--- src/rtl/arith_pkg.sv ---
// Shared definitions for the sequential arithmetic set (multiply-add and divider):
// FSM state encoding and the iteration-counter width helper.
package arith_pkg;

  typedef enum logic [1:0] {
    ST_IDLE = 2'd0,
    ST_RUN  = 2'd1,
    ST_DONE = 2'd2
  } state_t;

  // Bits needed to hold values 0..v-1; called with WIDTH+1 so cnt can hold WIDTH.
  function automatic int unsigned clog2(input int unsigned v);
    int unsigned r;
    r = 0;
    for (int unsigned i = 0; i < 32; i++) begin
      if ((64'd1 << i) < 64'(v)) r = i + 1;
    end
    return r;
  endfunction

endpackage

--- src/rtl/mul_add_step.sv ---
// One shift-add iteration: conditional accumulate of the multiplicand, then shift
// multiplicand left and multiplier right. Purely combinational.
module mul_add_step #(
  parameter int unsigned WIDTH = 4
) (
  input  logic [2*WIDTH-1:0] acc,
  input  logic [2*WIDTH-1:0] mcand,
  input  logic [WIDTH-1:0]   mult,
  output logic [2*WIDTH-1:0] acc_next,
  output logic [2*WIDTH-1:0] mcand_next,
  output logic [WIDTH-1:0]   mult_next
);

  always_comb begin
    acc_next   = mult[0] ? (acc + mcand) : acc;
    mcand_next = mcand << 1;
    mult_next  = mult >> 1;
  end

endmodule

--- src/rtl/seq_mul_add.sv ---
// Sequential unsigned multiply-accumulate: result = a*b + addend over WIDTH cycles.
// Optional SEQ_MUL_EARLY_DONE_EN ends RUN as soon as the remaining multiplier bits are zero.
module seq_mul_add
  import arith_pkg::*;
#(
  parameter int unsigned WIDTH = 4
) (
  input  logic               clk,
  input  logic               rst_n,
  input  logic               start,
  input  logic [WIDTH-1:0]   a,
  input  logic [WIDTH-1:0]   b,
  input  logic [WIDTH-1:0]   addend,
  output logic               ready,
  output logic               done,
  output logic [2*WIDTH-1:0] result
);

  localparam int unsigned CW = clog2(WIDTH + 1);

  state_t             state, state_next;
  logic [2*WIDTH-1:0] acc, mcand, acc_next, mcand_next;
  logic [WIDTH-1:0]   mult, mult_next;
  logic [CW-1:0]      cnt;
  logic               last;

  mul_add_step #(.WIDTH(WIDTH)) u_step (
    .acc        (acc),
    .mcand      (mcand),
    .mult       (mult),
    .acc_next   (acc_next),
    .mcand_next (mcand_next),
    .mult_next  (mult_next)
  );

`ifdef SEQ_MUL_EARLY_DONE_EN
  // Once the shifted multiplier is zero every later step adds nothing.
  assign last = (cnt == CW'(1)) || (mult_next == '0);
`else
  assign last = (cnt == CW'(1));
`endif

  always_ff @(posedge clk or negedge rst_n) begin
    if (!rst_n) state <= ST_IDLE;
    else        state <= state_next;
  end

  always_comb begin
    state_next = state;
    ready      = 1'b0;
    done       = 1'b0;
    case (state)
      ST_IDLE: begin
        ready = 1'b1;
        if (start) state_next = ST_RUN;
      end
      ST_RUN:  if (last) state_next = ST_DONE;
      ST_DONE: begin
        done       = 1'b1;
        state_next = ST_IDLE;
      end
      default: state_next = ST_IDLE;
    endcase
  end

  always_ff @(posedge clk or negedge rst_n) begin
    if (!rst_n) begin
      acc    <= '0;
      mcand  <= '0;
      mult   <= '0;
      cnt    <= '0;
      result <= '0;
    end else begin
      case (state)
        ST_IDLE: if (start) begin
          acc   <= {{WIDTH{1'b0}}, addend};
          mcand <= {{WIDTH{1'b0}}, a};
          mult  <= b;
          cnt   <= CW'(WIDTH);
        end
        ST_RUN: begin
          acc   <= acc_next;
          mcand <= mcand_next;
          mult  <= mult_next;
          cnt   <= cnt - CW'(1);
          if (last) result <= acc_next;
        end
        default: ;
      endcase
    end
  end

endmodule
--- config.mk ---
export PLATFORM = ihp-sg13g2
export DESIGN_NAME = seq_mul_add
export DESIGN_NICKNAME = d
export VERILOG_FILES = /design/src/rtl/arith_pkg.sv /design/src/rtl/mul_add_step.sv /design/src/rtl/seq_mul_add.sv
export SDC_FILE = /design/constraint.sdc
export NUM_CORES = 1
export LEC_CHECK = 0
export BUFFER_PORTS_ARGS = -buffer_cell sg13g2_buf_2
export CAP_MARGIN = 25
export CORE_MARGIN = 18
export CORE_UTILIZATION = 44
export DETAILED_ROUTE_END_ITERATION = 6
export PLACE_DENSITY = 0.65
export SYNTH_ARGS = -nofsm -noshare
export SYNTH_HDL_FRONTEND = slang
export SYNTH_SLANG_ARGS = --single-unit
--- constraint.sdc ---
create_clock -name clk -period 1.9 [get_ports clk]
set_input_delay 0 -clock clk [delete_from_list [all_inputs] [get_ports clk]]
set_output_delay 0 -clock clk [all_outputs]
set_load 0.01 [all_outputs]
==> reports/qor.yml, run 1 <==
setup_path:
  worst_flop_to_flop_path_startpoint: "mcand[5]"
  timing.critical_path.fanout_max: 7
  cp-startpoint: "mcand[5]"
  worst-setup-path-type: "register to register"
  worst_ep_required_time_ns: 2.00
  critPathCaptureType: "register"
  reg2reg_slack_ns: 0.55
  critPathLaunchType: "register"
  worst-endpoint-arrival_ns: 1.45
global_route:
  grtUsageTotal: 0.05798
  grt_max_degree: 9
  antenna_found_initial: 0
  remaining_overflow_grt: 0
  metal4_use_gr: 0
  use_metal3: 0.09093
  grt_first_pass_wirelength_mm: 10.08
  number_of_global_route_vias_before_repair: 1704
  grt.busiest_layer: "Metal2"
  grt.metal2_usage: 0.1483
logic_synthesis:
  syn_area_sq_um: 3447
  cell_taking_the_most_area_after_synthesis: "sg13g2_dfrbpq_1"
  synth.avg_cell_area_sq_um: 15.05
  synthesis.instances: 229
  yosys-top-cells-area: "sg13g2_dfrbpq_1 (47%), sg13g2_nand2_1 (7.4%), sg13g2_o21ai_1 (6.3%)"
  synth-warning-count: 1
  syn_nets: 244
  synth.lib_cells_used.distinct: 28
  yosys_register_bits: 33
  synth_top_area_share: 0.4690
  yosysSeqAreaShare: 0.4690
detailed_routing:
  routed_via_density: 5.937
  detail_route.drc_violations: 0
  route.antenna.remaining_nets: 0
  avgRoutedWirePerCell_um: 21.26
  drtPass1Iterations: 4
  metal4RoutedLength_um: 102
  wirelength_metal2_mm: 3.226
  detailroute.via_count: 1698
  wl_metal3_mm: 2.749
  drt_iter0_drc: 84
  postRouteWirelength_mm: 6.079
layout:
  final_cell_count_no_fill: 286
  layout.nets: 296
  drive_above_1_share: 0.1434
  insertedDiodeCount: 0
  layout.cells.most_common: "sg13g2_nand2_1"
  flow.area_growth_from_synthesis_pct: 17.16
  nFillCells: 444
  leading_cell_types_in_the_layout_fill_and_taps_excluded: "sg13g2_nand2_1 (35), sg13g2_dfrbpq_1 (33), sg13g2_buf_2 (26)"
outcome:
  run_status: "completed"
clock_network:
  insertion_delay_ns: 0.22
  cts_tree: "done"
  ctsRootBufferMaster: "sg13g2_buf_4"
  numClockSinks: 33
  clk_transition_reported_paths_ns: 0.04
  clock_path_buffers: 2
  cts.repair_timing.setup_buffer_count: 0
  h_tree_levels: 3
  cts_made_buffers: 9
  ctsResizeCount: 0
floorplan:
  std_cell_rows: 23
  ioPinCount: 25
  die_area_sq_um: 15500
  tap_cells: 0
  chipWidth_um: 124.5
  design.core.area_sq_um: 7637
  die_h_um: 124.5
  initial_core_util: 0.4514
timing:
  clock_skew_ns: 0.004832
  fanout_violations: 0
  period_minus_slack_ns: 1.352
  portion_of_the_clock_cycle_consumed_by_the_worst_path_in_the_final_layout: 0.7118
  f_max_mhz: 739.5
  tns_ns: 0
  headroom_to_the_max_slew_limit: 0.8576
  worstMarginPinSlew_ns: 0.3571
  setup_violations: 0
  unrepaired_setup_endpoints_after_global_routing: "false"
  timing_max_transition_violations_final: 0
  hold_violations: 0
  hold-worst-slack_ns: 0.01114
placement:
  routabilityCongestion: 0.4704
  place.detailed.hpwl_mm: 4.583
  place.detailed.instances: 260
  port-buffer-count: 24
pwr:
  power.ir.vdd_worst_mv: 5.480
  total_leakage_power_nw: 243.2
  power-per-cell-area_nw_per_um2: 703.3
job:
  max_cap_viol_count: 0
min_path:
  hold_class: "input port to async pin"
-- logic make-up (layout without fill, tap and decap cells) --
kind of cell	count (synthesis)	in the layout	synth area share
XOR/XNOR	11	11	0.04632
flip-flops	33	33	0.4690
AO/OA/AOI/OAI	63	63	0.1878
buffers and inverters	26	83	0.05001
AND/OR/NAND/NOR	93	93	0.2311
multiplexers	3	3	0.01579
-- what timing repair did --
item	in CTS	in global routing
hold buffers	10	0
hold endpoints to repair	10	0
setup endpoints to repair	0	0
-- stage by stage --
step	utilization	setup slack [ns]	instance area [sq um]	power, mW
2_1_floorplan	-	0.6947	3447	2.205
3_3_place_gp	0.4854	0.5937	3707	2.469
3_5_place_dp	0.4854	0.5581	3707	2.485
4_1_cts	0.5289	0.5461	4039	2.853
5_1_grt	0.5289	0.4429	4039	3.040
6_report	0.5289	0.5477	4039	2.841
-- critical path, cell delays in order, from the launching register on --
cell             delay [ns]
sg13g2_dfrbpq_1        0.19
sg13g2_buf_1           0.13
sg13g2_nand2_1         0.12
sg13g2_nand3b_1        0.10
sg13g2_or3_2           0.21
sg13g2_a21oi_1         0.10
sg13g2_or2_2           0.13
sg13g2_mux2_1          0.16
sg13g2_o21ai_1         0.08
-- sequential cells by signal, summed over array words and instances (netlist names) --
signal  cells
mult        4
mcand       8
cnt         3
result      8
acc         8
state       2
-- where the power goes --
group	switching, mW	internal, mW
clock network	0.173	0.184
registers	0.190	1.34
logic	0.524	0.432
-- final cells by class --
type	instances	area (sq um)	share of cell area
clock buffer	9	130.6	0.03235
multi-input combinational	170	1658	0.4106
clock inverter	7	38.10	0.009434
inverter	16	87.09	0.02156
timing repair buffer	51	508.0	0.1258
sequential	33	1617	0.4003
-- cell usage after synthesis --
| cell | n |
|---|---|
| sg13g2_nor2_2 | 2 |
| sg13g2_dfrbpq_1 | 33 |
| sg13g2_a21o_1 | 10 |
| sg13g2_nand2_1 | 35 |
| sg13g2_nor3_1 | 9 |
| sg13g2_o21ai_1 | 24 |
| sg13g2_a22oi_1 | 13 |
| sg13g2_a21oi_1 | 13 |
| sg13g2_nand2b_1 | 2 |
| sg13g2_nand4_1 | 4 |
| sg13g2_nand3_1 | 5 |
| sg13g2_buf_2 | 3 |
| sg13g2_or3_2 | 1 |
| sg13g2_xor2_1 | 6 |
| sg13g2_and3_1 | 1 |
| sg13g2_and2_1 | 12 |
| sg13g2_or2_2 | 1 |
| sg13g2_a21oi_2 | 1 |
| sg13g2_nand3b_1 | 4 |
| sg13g2_mux2_1 | 3 |
| sg13g2_xnor2_1 | 5 |
| sg13g2_inv_1 | 16 |
| sg13g2_a221oi_1 | 2 |
| sg13g2_nand2_2 | 1 |
| sg13g2_buf_4 | 1 |
| sg13g2_nor2_1 | 12 |
| sg13g2_nor2b_1 | 4 |
| sg13g2_buf_1 | 6 |
-- final timing paths --
check	end	depth (start not counted)
setup / recovery	acc[7]	8
hold / removal	acc[4]	1
setup reg to reg	acc[7]	8
hold reg to reg	result[1]	2
max in group asynchronous	result[6]	3
min in group clk	acc[3]	4
-- layer usage --
metal | vias to the layer above | share of wire
Metal3 | 24 | 0.45
Metal4 | 0 | 0.017
Metal5 | - | 0
Metal1 | 922 | -
Metal2 | 752 | 0.53
(Power assumes the default switching activity.)
==> inputs of run 2 (changes only) <==
==> constraint.sdc (replaced) <==
create_clock -name clk -period 1.3 [get_ports clk]
set_input_delay 0 -clock clk [delete_from_list [all_inputs] [get_ports clk]]
set_output_delay 0 -clock clk [all_outputs]
set_load 0.01 [all_outputs]
==> reports/qor.yml, run 2 (synthesized netlist as in run 1, its figures left out) <==
detailed_routing:
  avgRoutedWirePerCell_um: 20.86
  top_signal_layer_used: "Metal4"
  metal4RoutedLength_um: 204
  drtPass1Iterations: 4
  detailroute.via_count: 1748
  detail_route.drc_violations: 0
  postRouteWirelength_mm: 6.466
  wirelength_metal2_mm: 3.456
  wl_metal3_mm: 2.805
  route.antenna.remaining_nets: 0
  routed_via_density: 5.639
  drt_iter0_drc: 69
outcome:
  run_status: "completed"
layout:
  final_core_utilization: 0.5550
  drive_above_1_share: 0.1645
  insertedDiodeCount: 0
  flow.area_growth_from_synthesis_pct: 22.95
  layout.nets: 320
  leading_cell_types_in_the_layout_fill_and_taps_excluded: "sg13g2_buf_1 (36), sg13g2_nand2_1 (35), sg13g2_dfrbpq_1 (29), sg13g2_buf_2 (29), sg13g2_o21ai_1 (24)"
  biggest_registers_after_layout: "acc x8, mcand x8, result x8"
  layout.cells.most_common: "sg13g2_buf_1"
  final_cell_area_sq_um: 4238
  final_cell_count_no_fill: 310
  nFillCells: 450
global_route:
  remaining_overflow_grt: 0
  antenna_found_initial: 0
  grt_max_degree: 9
  grt_first_pass_wirelength_mm: 10.45
  number_of_global_route_vias_before_repair: 1791
  grtUsageTotal: 0.06001
setup_path:
  cell_class_contributing_the_biggest_share_of_worst_path_delay: "compound AO/OA/AOI/OAI gates"
  critPathCaptureType: "register"
  slowest_stage_cell_cp: "sg13g2_dfrbpq_1"
  critPathLaunchType: "register"
  worst_ep_required_time_ns: 1.40
  crit_path_cell_trace: "a21o_1, a221oi_1, or3_2, a21oi_2, or2_2, buf_2, a21o_1, nand4_1"
  worst-endpoint-arrival_ns: 1.37
  worst-setup-path-type: "register to register"
  max_stage_delay_ns: 0.19
  critical_path_buf_inv_count: 1
  most_common_cell_type_on_the_critical_path: "sg13g2_a21o_1"
  timing.critical_path.fanout_max: 4
timing:
  hold_violations: 0
  clock_skew_ns: 0.003921
  unrepaired_setup_endpoints_after_global_routing: "true"
  headroom_to_the_max_slew_limit: 0.9111
  tns_ns: 0
  worstMarginPinSlew_ns: 0.2228
  hold-worst-slack_ns: 0.02947
  setup_violations: 0
  fanout_violations: 0
  period_minus_slack_ns: 1.262
  fin_ws_ns: 0.03766
  portion_of_the_clock_cycle_consumed_by_the_worst_path_in_the_final_layout: 0.9710
  f_max_mhz: 792.2
  timing_max_transition_violations_final: 0
clock_network:
  cts_made_buffers: 9
  clock_path_buffers: 2
  clk_transition_reported_paths_ns: 0.04
  cts_tree: "done"
  h_tree_levels: 3
  insertion_delay_ns: 0.22
  ctsRootBufferMaster: "sg13g2_buf_4"
  numClockSinks: 33
placement:
  placement.cell_area_sq_um: 3816
  routabilityCongestion: 0.4717
  place.detailed.hpwl_mm: 4.749
  port-buffer-count: 24
  place_worst_setup_slack_ns: 0.01582
  place.detailed.instances: 275
job:
  max_cap_viol_count: 0
floorplan:
  tap_cells: 0
  chipWidth_um: 124.5
  std_cell_rows: 23
  initial_core_util: 0.4514
  die_area_sq_um: 15500
  die_h_um: 124.5
  design.core.area_sq_um: 7637
  ioPinCount: 25
pwr:
  power-per-cell-area_nw_per_um2: 1017
  total_leakage_power_nw: 231.2
  power.ir.vdd_worst_mv: 6.823
  p_total_mw: 4.313
min_path:
  hold_class: "input port to async pin"
-- run 2: cell count changes in the layout (fill, tap and decap cells not counted), sizes merged --
cell and delta:
buf +24
-- run 2: final timing paths --
check                      startpoint         to  slack, ns  cells after the start
max in group asynchronous       rst_n   mcand[2]       0.98                      2
max                          mcand[0]  result[7]       0.04                      8
min                             rst_n     acc[7]       0.03                      1
max reg2reg                  mcand[0]  result[7]       0.04                      8
min in group clk            addend[3]     acc[3]       0.06                      4
min reg2reg                 result[3]  result[3]       0.28                      2
-- run 2: area by class of cell --
class / count / area [sq um] / share of cell area
clock buffer: 9 / 130.6 / 0.03082
clock inverter: 7 / 38.10 / 0.008990
inverter: 16 / 87.09 / 0.02055
sequential: 33 / 1624 / 0.3831
multi-input combinational: 170 / 1671 / 0.3943
timing repair buffer: 75 / 687.7 / 0.1622
-- run 2: repair_timing --
action,4_1_cts,5_1_grt
setup buffers,0,9
pin swaps,1,10
setup endpoints to repair,1,8
endpoints found under the hold margin,10,0
hold buffers,10,0
gates resized for setup,0,10
-- run 2: routing by layer --
layer	vias to the layer above	track usage
Metal3	24	0.09344
Metal5	-	0
Metal1	971	-
Metal2	753	0.1544
Metal4	0	0
-- run 2: where the power goes --
part           switching (mW)  total (mW)  internal [mW]
Combinational           0.889        1.62          0.727
Clock                   0.266       0.536          0.270
Sequential              0.198        2.16           1.96
==> inputs of run 3 (changes only) <==
--- a/config.mk
+++ b/config.mk
@@ -7,10 +7,13 @@
 export LEC_CHECK = 0
 export BUFFER_PORTS_ARGS = -buffer_cell sg13g2_buf_2
 export CAP_MARGIN = 25
+export CELL_PAD_IN_SITES_DETAIL_PLACEMENT = 1
+export CELL_PAD_IN_SITES_GLOBAL_PLACEMENT = 2
 export CORE_MARGIN = 18
-export CORE_UTILIZATION = 44
+export CORE_UTILIZATION = 38
 export DETAILED_ROUTE_END_ITERATION = 6
-export PLACE_DENSITY = 0.65
+export PLACE_DENSITY = 0.83
+export SETUP_SLACK_MARGIN = 0.15
 export SYNTH_ARGS = -nofsm -noshare
 export SYNTH_HDL_FRONTEND = slang
 export SYNTH_SLANG_ARGS = --single-unit
==> reports/qor.yml, run 3 (synthesized netlist as in run 1, its figures left out) <==
outcome:
  run_status: "completed"
floorplan:
  die_h_um: 131.2
  ioPinCount: 25
  std_cell_rows: 24
  tap_cells: 0
  die_area_sq_um: 17230
  design.core.area_sq_um: 8578
  initial_core_util: 0.4019
  chipWidth_um: 131.2
detailed_routing:
  route.antenna.remaining_nets: 0
  drt_iter0_drc: 99
  drtPass1Iterations: 4
  avgRoutedWirePerCell_um: 23.90
  routed_via_density: 5.913
  detailroute.via_count: 1839
  postRouteWirelength_mm: 7.434
  detail_route.drc_violations: 0
layout:
  multiInputGateArea_sq_um: 1695
  nFillCells: 614
  layout.nets: 321
  layout.cells.most_common: "sg13g2_buf_1"
  biggest_registers_after_layout: "acc x8, mcand x8, result x8"
  final_core_utilization: 0.5000
  insertedDiodeCount: 0
  leading_cell_types_in_the_layout_fill_and_taps_excluded: "sg13g2_buf_1 (34), sg13g2_nand2_1 (32), sg13g2_buf_2 (31)"
  final_cell_count_no_fill: 311
  drive_above_1_share: 0.2058
  flow.area_growth_from_synthesis_pct: 24.42
  register_area_sq_um: 1633
global_route:
  grt_max_degree: 9
  number_of_global_route_vias_before_repair: 1920
  grtUsageTotal: 0.06251
  grt_first_pass_wirelength_mm: 11.92
  antenna_found_initial: 0
  remaining_overflow_grt: 0
setup_path:
  crit_path_cell_trace: "buf_2, nand2_1, a21o_1, or3_2, a21oi_2, or2_2, buf_1, nand4_1, nand4_1"
  critical_path_buf_inv_count: 2
  max_stage_delay_ns: 0.21
  timing.critical_path.fanout_max: 5
  cell_class_contributing_the_biggest_share_of_worst_path_delay: "simple AND/OR/NAND/NOR gates"
  most_common_cell_type_on_the_critical_path: "sg13g2_nand4_1"
  critPathCaptureType: "register"
  worst_ep_required_time_ns: 1.41
  cp_num_cells: 9
  reg2regPathDepth: 9
  slowest_stage_cell_cp: "sg13g2_dfrbpq_2"
  worst-endpoint-arrival_ns: 1.40
  worst-setup-path-type: "register to register"
  critPathLaunchType: "register"
placement:
  routabilityCongestion: 0.4581
  place.detailed.hpwl_mm: 5.219
  place.detailed.instances: 273
  port-buffer-count: 24
timing:
  f_max_mhz: 774.2
  clock_skew_ns: 0.005678
  timing_max_transition_violations_final: 0
  tns_ns: 0
  unrepaired_setup_endpoints_after_global_routing: "true"
  hold_violations: 0
  period_minus_slack_ns: 1.292
  headroom_to_the_max_slew_limit: 0.8939
  fanout_violations: 0
  setup_violations: 0
  worstMarginPinSlew_ns: 0.2661
  hold-worst-slack_ns: 0.01117
  portion_of_the_clock_cycle_consumed_by_the_worst_path_in_the_final_layout: 0.9936
job:
  max_cap_viol_count: 0
pwr:
  power-per-cell-area_nw_per_um2: 1037
  total_leakage_power_nw: 259.0
  power.ir.vdd_worst_mv: 6.745
  p_total_mw: 4.448
clock_network:
  h_tree_levels: 3
  clk_transition_reported_paths_ns: 0.04
  ctsRootBufferMaster: "sg13g2_buf_4"
  clock_path_buffers: 2
  numClockSinks: 33
  insertion_delay_ns: 0.23
  cts_tree: "done"
  cts_made_buffers: 9
min_path:
  hold_class: "input port to register"
  hold_path_depth: 3
## run 3: stage by stage
step                      instance area [sq um]  setup slack [ns]
final                                      4289          0.008302
after global routing                       4289          -0.07983
after CTS                                  4209           0.03701
after detailed placement                   3823           0.03404
after global placement                     3823           0.07065
after floorplan                            3480            0.1519
## run 3: tightest hold or removal path: stages
cell and delay [ns]:
sg13g2_buf_2 0.06, sg13g2_a22oi_1 0.06, sg13g2_nand2_1 0.06
## run 3: metal layers
layer / GRT usage / share of wire / up-vias / wire length, um
Metal3: 0.09154 / 0.42 / 22 / 3088
Metal1: - / - / 974 / -
Metal2: 0.1684 / 0.57 / 843 / 4268
Metal5: 0 / 0 / - / 0
Metal4: 0 / 0.010 / 0 / 77
## run 3: worst paths after layout
check                                 end  slack, ns       from
worst min register to register  result[2]       0.28  result[2]
max in group asynchronous       result[4]       0.56      rst_n
min in group asynchronous        mcand[3]       0.37      rst_n
worst max register to register  result[7]      0.008   mcand[3]
worst max-delay path            result[7]      0.008   mcand[3]
worst min-delay path               acc[2]       0.01  addend[2]
## run 3: what timing repair did
item	in CTS	in global routing
cloned	0	0
endpoints found under the hold margin	9	4
setup buffers	7	5
hold buffers	9	1
setup endpoints to repair	9	18
gates resized for setup	7	7
pin swaps	10	8
## run 3: power breakdown
part	switching, mW	internal [mW]	total [mW]
clock	0.278	0.270	0.548
combinational	0.941	0.756	1.70
sequential	0.229	1.97	2.20
total	1.45	3.00	4.45
## run 3: layout make-up
type                    count  share of cell area
inverters                  16             0.02030
flip-flops and latches     33              0.3807
multi-input cells         170              0.3951
repair buffers             76              0.1646
clock inverters             7            0.008883
clock buffers               9             0.03046
